**src/rtl/slurm16_mem_pkg.sv**
```systemverilog
// Shared constants and helpers for the slurm16 memory-side blocks.
package slurm16_mem_pkg;

  localparam int unsigned ARB_RR    = 0;
  localparam int unsigned ARB_FIXED = 1;

  // Width of a channel index; a single channel still gets a 1-bit index.
  function automatic int unsigned clog2_min1(input int unsigned n);
    int unsigned w;
    w = 0;
    while ((32'd1 << w) < n) w++;
    return (w == 0) ? 1 : w;
  endfunction

endpackage

```
**src/rtl/slurm16_rr_arbiter.sv**
```systemverilog
// Combinational N-way arbiter: round-robin from ptr, or fixed lowest-index priority.
module slurm16_rr_arbiter
  import slurm16_mem_pkg::*;
#(
  parameter int unsigned NUM_CH = 2,
  parameter int unsigned IW     = clog2_min1(NUM_CH)
) (
  input  logic [NUM_CH-1:0] req,
  input  logic [IW-1:0]     ptr,
  input  logic              mode,
  output logic [NUM_CH-1:0] grant,
  output logic [IW-1:0]     idx
);

  always_comb begin : arb
    int unsigned cand;
    logic        found;
    grant = '0;
    idx   = '0;
    found = 1'b0;
    cand  = 0;
    // Walk candidates in priority order; the inner loop keeps every select constant.
    for (int unsigned k = 0; k < NUM_CH; k++) begin
      cand = mode ? k : ((32'(ptr) + k) % NUM_CH);
      for (int unsigned j = 0; j < NUM_CH; j++) begin
        if (!found && (j == cand) && req[j]) begin
          grant[j] = 1'b1;
          idx      = IW'(j);
          found    = 1'b1;
        end
      end
    end
  end

endmodule

```
**src/rtl/slurm16_cpu_mem_arbiter.sv**
```systemverilog
// N-channel CPU memory arbiter: one-deep issue register onto the memory port and
// fixed-latency routing of read data back to the channel that issued it.
module slurm16_cpu_mem_arbiter
  import slurm16_mem_pkg::*;
#(
  parameter int unsigned NUM_CH       = 2,
  parameter int unsigned ADDRESS_BITS = 16,
  parameter int unsigned BITS         = 16,
  parameter int unsigned MEM_LATENCY  = 1,
  parameter int unsigned ARB_MODE     = ARB_RR
) (
  input  logic                           CLK,
  input  logic                           RSTb,
  input  logic [NUM_CH-1:0]              ch_req,
  input  logic [NUM_CH-1:0]              ch_wr,
  input  logic [NUM_CH*ADDRESS_BITS-1:0] ch_address,
  input  logic [NUM_CH*BITS-1:0]         ch_wdata,
  input  logic [NUM_CH*(BITS/8)-1:0]     ch_wr_mask,
  output logic [NUM_CH-1:0]              ch_ack,
  output logic [NUM_CH-1:0]              ch_rvalid,
  output logic [BITS-1:0]                ch_rdata,
  output logic [ADDRESS_BITS-1:0]        memory_address,
  output logic [BITS-1:0]                memory_out,
  output logic [BITS/8-1:0]              memory_wr_mask,
  output logic                           memory_wr,
  output logic                           memory_rd,
  input  logic [BITS-1:0]                memory_in,
  input  logic                           memory_success
);

  localparam int unsigned IW = clog2_min1(NUM_CH);
  localparam int unsigned MW = BITS / 8;

  logic                    valid_q, valid_d;
  logic [IW-1:0]           ch_q, ch_d;
  logic                    wr_q, wr_d;
  logic [ADDRESS_BITS-1:0] addr_q, addr_d;
  logic [BITS-1:0]         data_q, data_d;
  logic [MW-1:0]           mask_q, mask_d;
  logic [IW-1:0]           ptr_q, ptr_d;

  logic [MEM_LATENCY-1:0]         rp_vld_q, rp_vld_d;
  logic [MEM_LATENCY-1:0][IW-1:0] rp_ch_q, rp_ch_d;

  logic [NUM_CH-1:0] grant;
  logic [IW-1:0]     win_idx;
  logic              accept;
  logic              load;
  logic              tail_vld;
  logic [IW-1:0]     tail_ch;

  slurm16_rr_arbiter #(
    .NUM_CH (NUM_CH),
    .IW     (IW)
  ) u_arb (
    .req   (ch_req),
    .ptr   (ptr_q),
    .mode  (ARB_MODE == ARB_FIXED),
    .grant (grant),
    .idx   (win_idx)
  );

  assign accept = valid_q & memory_success;
  assign load   = (~valid_q | accept) & (|ch_req);

  always_comb begin
    valid_d = valid_q;
    ch_d    = ch_q;
    wr_d    = wr_q;
    addr_d  = addr_q;
    data_d  = data_q;
    mask_d  = mask_q;
    ptr_d   = ptr_q;
    if (load) begin
      valid_d = 1'b1;
      ch_d    = win_idx;
      wr_d    = ch_wr[win_idx];
      addr_d  = ch_address[32'(win_idx)*ADDRESS_BITS +: ADDRESS_BITS];
      data_d  = ch_wdata[32'(win_idx)*BITS +: BITS];
      mask_d  = ch_wr_mask[32'(win_idx)*MW +: MW];
      if (ARB_MODE == ARB_RR)
        ptr_d = (win_idx == IW'(NUM_CH - 1)) ? '0 : win_idx + 1'b1;
    end else if (accept) begin
      valid_d = 1'b0;
    end
  end

  // Return pipe shifts every cycle regardless of stalls; only accepted reads enter.
  always_comb begin
    rp_vld_d    = '0;
    rp_ch_d     = '0;
    rp_vld_d[0] = accept & ~wr_q;
    rp_ch_d[0]  = ch_q;
    for (int unsigned i = 1; i < MEM_LATENCY; i++) begin
      rp_vld_d[i] = rp_vld_q[i-1];
      rp_ch_d[i]  = rp_ch_q[i-1];
    end
  end

  always_ff @(posedge CLK or negedge RSTb) begin
    if (!RSTb) begin
      valid_q  <= 1'b0;
      ch_q     <= '0;
      wr_q     <= 1'b0;
      addr_q   <= '0;
      data_q   <= '0;
      mask_q   <= '0;
      ptr_q    <= '0;
      rp_vld_q <= '0;
      rp_ch_q  <= '0;
    end else begin
      valid_q  <= valid_d;
      ch_q     <= ch_d;
      wr_q     <= wr_d;
      addr_q   <= addr_d;
      data_q   <= data_d;
      mask_q   <= mask_d;
      ptr_q    <= ptr_d;
      rp_vld_q <= rp_vld_d;
      rp_ch_q  <= rp_ch_d;
    end
  end

  assign tail_vld = rp_vld_q[MEM_LATENCY-1];
  assign tail_ch  = rp_ch_q[MEM_LATENCY-1];

  always_comb begin
    ch_ack    = (load && RSTb) ? grant : '0;
    ch_rvalid = '0;
    ch_rdata  = '0;
    if (tail_vld) begin
      ch_rvalid[tail_ch] = 1'b1;
      ch_rdata           = memory_in;
    end
  end

  assign memory_address = addr_q;
  assign memory_out     = data_q;
  assign memory_wr_mask = mask_q;
  assign memory_wr      = valid_q & wr_q;
  assign memory_rd      = valid_q & ~wr_q;

endmodule

```
**config.mk**
```make
export PLATFORM = ihp-sg13g2
export DESIGN_NAME = slurm16_cpu_mem_arbiter
export DESIGN_NICKNAME = d
export VERILOG_FILES = /design/src/rtl/slurm16_mem_pkg.sv /design/src/rtl/slurm16_rr_arbiter.sv /design/src/rtl/slurm16_cpu_mem_arbiter.sv
export SDC_FILE = /design/constraint.sdc
export NUM_CORES = 1
export LEC_CHECK = 0
export BUFFER_PORTS_ARGS = -buffer_cell sg13g2_buf_2
export CORE_MARGIN = 20
export CORE_UTILIZATION = 35
export CTS_BUF_LIST = sg13g2_buf_2
export DETAILED_ROUTE_END_ITERATION = 8
export PLACE_DENSITY = 0.64
export SLEW_MARGIN = 30
export SYNTH_ARGS = -nofsm -noshare
export SYNTH_HDL_FRONTEND = slang
export SYNTH_SLANG_ARGS = --single-unit
```
**constraint.sdc**
```tcl
create_clock -name CLK -period 2.2 [get_ports CLK]
set_input_delay 0.55 -clock CLK [delete_from_list [all_inputs] [get_ports CLK]]
set_output_delay 0.55 -clock CLK [all_outputs]
set_load 0.005 [all_outputs]
```
# Word level (Yosys, flattened, before mapping)
# Index checks and enable logic that the tools add are counted.
dict set report totals {
  ramBits 0
  elab_cells 59
  output_inout_bits 56
  input_bits 91
  mem_bits_ro 0
  reg_bits 40
  latch_bits 0
  memories 0
}
dict set report classes {
  multipliers 0
  n_mux 18
  div_mod_pow 0
  addsub 2
  reduce_logical 16
  bitwise 8
  n_shift 3
  eq_ne 0
  n_lt_le_gt_ge 3
}
# op n
set op_table {}
lappend op_table {{zero test 32 bit} 2}
lappend op_table {{indexed part select 32 x 6 -> 16 bit} 2}
lappend op_table {{two-way mux 16 bit} 1}
lappend op_table {{two-way mux 1 bit} 14}
lappend op_table {{logical AND 1 bit} 9}
lappend op_table {{AND 1 bit} 5}
lappend op_table {{< comparator 1 x 2 -> 1 bit, second input constant} 2}
lappend op_table {{two-way mux 2 bit} 2}
lappend op_table {{indexed part select 4 x 3 -> 2 bit} 1}
lappend op_table {{zero test 1 bit} 3}
lappend op_table {{adder 1 bit, second input constant} 2}
lappend op_table {{NOT 1 bit} 2}
lappend op_table {{nonzero test 2 bit} 1}
lappend op_table {{OR reduction 2 bit} 1}
lappend op_table {{demux 1 bit (select 1 bit)} 1}
lappend op_table {{greater-or-equal comparator 1 bit, second input constant} 1}
lappend op_table {{bitwise OR 1 bit} 1}

# Logic depth before layout (Yosys ltp)
dict set report depth {
  word_depth 17
  ltp_mapped 6
  mapped_depth_nobuf 3
}

# Hierarchy
# Synthesis repeated with hierarchy kept, for this count alone.
dict set report hier_totals {
  cells_unflattened 158
  area_unflattened_um2 3748.6
}
# mod cells_per_inst area_each_um2 instances seq_area_each_um2
set by_module_without_submodules {}
lappend by_module_without_submodules {slurm16_cpu_mem_arbiter 152 3695.9 1 1959.6}
lappend by_module_without_submodules {slurm16_rr_arbiter 6 52.6 1 0.0}

# Least setup slack after synthesis
# Ideal clock, no wire load.
dict set report synth_path {
  path_type {in2out}
  startpoint {in ch_req[1]}
  endpoint {out ch_ack[0]}
  n_path_buf 3
  slack_ps 654
  t_arrival_ps 996
  stages 6
  t_required_ps 1650
  cell_sequence {buf_8 > nand2_2 > buf_8 > buf_16 > nand3_1 > nor3_2}
}
dict set report synth_between {
  elab_chain_cells 7
  elab_cells_between_ends 10
  cone_classes {3 x mux; 1 x bitwise; 6 x reduce/logical}
}
# element line_no
set synth_rtl {}
lappend synth_rtl {{start, declared} slurm16_cpu_mem_arbiter.sv:14} ;# input logic [NUM_CH-1:0] ch_req,
lappend synth_rtl {{logical AND 1 bit} slurm16_rr_arbiter.sv:26} ;# if (!found && (j == cand) && req[j]) begin
lappend synth_rtl {{two-way mux 1 bit} slurm16_rr_arbiter.sv:26}
lappend synth_rtl {{zero test 1 bit} slurm16_rr_arbiter.sv:26}
lappend synth_rtl {{logical AND 1 bit (2 in a row)} slurm16_rr_arbiter.sv:26}
lappend synth_rtl {{two-way mux 1 bit} slurm16_rr_arbiter.sv:26}
lappend synth_rtl {{two-way mux 2 bit (*)} slurm16_cpu_mem_arbiter.sv:128} ;# ch_ack = (load && RSTb) ? grant : '0;
lappend synth_rtl {{end, declared} slurm16_cpu_mem_arbiter.sv:19} ;# output logic [NUM_CH-1:0] ch_ack,
# Every way passes the cells marked *; elsewhere a longest branch is shown, timed or not.

# Final worst setup path
dict set report layout_path {
  startpoint {in ch_req[0]}
  endpoint {out ch_ack[0]}
}
dict set report layout_between {
  elab_chain_cells 11
  elab_cells_between_ends 14
  cone_classes {4 x mux; 1 x bitwise; 9 x reduce/logical}
}
# element line_no
set layout_rtl {}
lappend layout_rtl {{logical AND 1 bit} slurm16_rr_arbiter.sv:26}
lappend layout_rtl {{two-way mux 1 bit} slurm16_rr_arbiter.sv:26}
lappend layout_rtl {{zero test 1 bit} slurm16_rr_arbiter.sv:26}
lappend layout_rtl {{logical AND 1 bit (2 in a row)} slurm16_rr_arbiter.sv:26}
lappend layout_rtl {{two-way mux 1 bit} slurm16_rr_arbiter.sv:26}
lappend layout_rtl {{zero test 1 bit} slurm16_rr_arbiter.sv:26}
lappend layout_rtl {{logical AND 1 bit (2 in a row)} slurm16_rr_arbiter.sv:26}
lappend layout_rtl {{two-way mux 1 bit} slurm16_rr_arbiter.sv:26}
lappend layout_rtl {{two-way mux 2 bit (*)} slurm16_cpu_mem_arbiter.sv:128}
# Marks and branches as above.

==> results.rst <==
.. list-table::
   :header-rows: 1

   * - Metric
     - Value
   * - First-pass GRT wire length
     - 18900 um
   * - Post-synth cell types
     - 17
   * - Maximum root-to-sink buffer count
     - 2
   * - Number of buffers added to fix hold violations after cts
     - 0
   * - Launching element type of the critical path
     - input port
   * - Max-slew violation count
     - 0
   * - Worst Setup Slack post-DPL
     - 0.391 ns
   * - Unrepaired setup endpoints after global routing
     - no
   * - Residual antenna-violating net count after detailed routing
     - 0
   * - Well-tap cell count
     - 0
   * - Per-cell via count in the routed design
     - 6.12
   * - Worst setup path category
     - in -> out
   * - Area of the mapped netlist
     - approximately 0.0043 sq mm
   * - Reg2reg setup slack
     - 0.80 ns
   * - Clock Sink Count
     - 40
   * - TritonCTS clock tree
     - done
   * - Path category of the worst min-delay check
     - reg -> reg
   * - CTS clk-pin slew, worst paths
     - 0.06 ns
   * - Buffers inserted during post-CTS setup optimization
     - 0
   * - Hold Fails Final Rpt
     - 0
   * - Run status
     - finished clean
   * - Post-Syn Nets
     - about 340
   * - Combined global-route utilization of all metal layers
     - 7.67%
   * - Origin of the critical flop-to-flop path
     - valid_q
   * - Worst Max-Slew Pin Slew
     - 0.267 ns
   * - Die area
     - 0.0227 sq mm
   * - Sequential cell area fraction in the yosys report
     - a little under half
   * - IO Port Bufs
     - 146
   * - Synthesized flop and latch total
     - 40
   * - H-Tree Level Count
     - 3
   * - Critical path launch point
     - ch_req[0]
   * - Core area
     - 0.0116 sq mm
   * - Violation count after the first detailed-route iteration
     - 164
   * - Total inserted antenna cells
     - 0
   * - Final nets
     - 514
   * - Critical path endpoint category
     - output port
   * - Total wirelength of the detailed-routed design
     - 13000 um
   * - Setup_tns
     - 0 ns
   * - Cells after Synth
     - 251
   * - Pins over their fanout limit
     - 0
   * - Weighted congestion at the end of routability-driven global placement
     - around 0.53
   * - Least setup slack across all paths after layout
     - 0.483 ns
   * - Vias after detailed routing
     - roughly 2.6k
   * - Number of buffers added by the clock tree synthesis step
     - 9
   * - Length in cells of the worst reg-to-reg path
     - 7
   * - Routed wirelength normalized by instance count
     - between 30 and 40 um
   * - Count of pins on the block boundary
     - 147
   * - Y dimension of the die
     - 151 um
   * - Number of global-route vias before repair
     - about 2.7k
   * - Arrival time worst endpoint
     - between 1 and 1.5 ns
   * - Last element of the critical path
     - ch_ack[0]
   * - Worst R2R End
     - memory_address[6]
   * - Areal power density over the cells
     - 320 mW/mm^2
   * - Fraction of layout cells with a size suffix above 1
     - about 38%
   * - Buffer cell driving the clock tree root
     - sg13g2_buf_2
   * - Number of failing setup endpoints in the final timing report
     - 0
   * - Maximum ir drop on the vdd rail
     - 0.00301 V
   * - Floorplan die width
     - 151 um
   * - Data required, critical path
     - ~1.7 ns
   * - Highest fanout seen on the critical path
     - 8
   * - HPWL after detailed placement
     - 10900 um
   * - Post-cts gate resize count
     - 0
   * - Clock latency at the later pin of the worst-skew pair
     - 0.25 ns
   * - Setup skew after layout
     - 0.00458 ns
   * - Initial core utilization
     - 36.8%
   * - Max Clock Freq
     - around 580 MHz
   * - Total of max-cap violations
     - 0
   * - Number of rows created at floorplan
     - 28
   * - Leakage power figure
     - just over 400 nW
   * - Antenna violations before repair
     - 0
   * - Average cell area after synthesis
     - ~17 sq um
   * - Sum of overflow across all layers after global routing
     - 0
   * - Ratio of final minimum period to clock period
     - 78.0%
   * - Remaining routing DRC violations
     - 0
   * - Final critical delay including setup and external delays
     - about 1.7 ns
   * - Cell type contributing the most total cell area after synthesis
     - sg13g2_dfrbpq_1
   * - Post-synth top area share
     - 45.8%
   * - Iteration count of the initial detailed-routing pass
     - 4
   * - Synthesis-to-finish area growth
     - 27.4%
   * - Pin count of the biggest net entering global routing
     - 9
   * - Synth warn
     - 1
   * - Normalized max-slew margin
     - 89.3%
   * - Cell types occupying the most area after synthesis
     - sg13g2_dfrbpq_1, sg13g2_nand4_1, sg13g2_buf_8, sg13g2_nand3_1, sg13g2_o21ai_1
-- logic make-up after synthesis --
family	Yosys count	synth area share, %
AOI/OAI and AO/OA	37	7.85
buffers and inverters	36	14.1
DFF	40	45.8
and+or+nand+nor	138	32.2
-- per-layer routing --
layer / GRT usage [%] / vias up / wire [um]
Metal5: 0 / - / 0
Metal4: 0.0414 / 0 / 415
Metal3: 11.1 / 78 / 5120
Metal2: 20.6 / 1182 / 7490
Metal1: - / 1317 / -
-- stage by stage --
| step | cells | area (sq um) | power, mW | hold WS [ns] | utilization (%) |
|---|---|---|---|---|---|
| after CTS | 421 | 5450 | 1.76 | 0.229 | 46.8 |
| after global placement | 412 | 5370 | 1.52 | 0.214 | 46.1 |
| after floorplan | 251 | 4280 | 1.36 | 0.194 | - |
| after global routing | 421 | 5450 | 1.83 | 0.241 | 46.8 |
| after detailed placement | 412 | 5370 | 1.53 | 0.213 | 46.1 |
| final | 421 | 5450 | 1.74 | 0.228 | 46.8 |
-- placed cells by master (no fill, tap or decap), drive strengths merged --
master	count
and2	19
dfrbpq	40
inv	2
nand2	4
nor2	2
nand2b	2
nand3	37
nor3	1
buf	204
o21ai	37
nor2b	3
nand4	70
-- Yosys cell counts, drive strengths merged --
cell type  number
nand2           4
dfrbpq         40
nand2b          2
nor2            2
buf            34
nor3            1
nor2b           3
nand4          70
and2           19
o21ai          37
nand3          37
inv             2
-- registers in the layout, summed over array words and instances, names as in the netlist --
| signal | flops |
|---|---|
| wr_q | 1 |
| memory_out | 16 |
| valid_q | 1 |
| ptr_q | 1 |
| memory_wr_mask | 2 |
| rp_vld_q | 1 |
| ch_q | 1 |
| memory_address | 16 |
| rp_ch_q | 1 |
-- critical path, cell delays in order --
cell and delay, ns:
sg13g2_buf_2 0.11, sg13g2_buf_1 0.16, sg13g2_nand3_1 0.14, sg13g2_nor3_2 0.11, sg13g2_buf_2 0.10
-- where the power goes --
part           total (mW)  switching (mW)  internal [mW]
clock network       0.233           0.152         0.0806
logic               0.354           0.179          0.175
registers            1.16          0.0442           1.11
total                1.74           0.375           1.37
-- worst min path at each step --
stage / startpoint / endpoint / slack, ns / depth (start not counted)
final: ch_q / rp_ch_q / 0.23 / 0
after global routing: ch_q / rp_ch_q / 0.24 / 0
after CTS: ch_q / rp_ch_q / 0.23 / 0
after detailed placement: ch_q / rp_ch_q / 0.21 / 0
after global placement: ch_q / rp_ch_q / 0.21 / 0
after floorplan: ch_q / rp_ch_q / 0.19 / 0
-- layout make-up --
cell class	instances	area, sq um
clock buffers	9	81.6
fillers	740	6190
inverters	2	10.9
multi-input cells	175	1710
flip-flops and latches	40	1960
repair buffers	195	1680
Power figures use the tool's default switching activity.
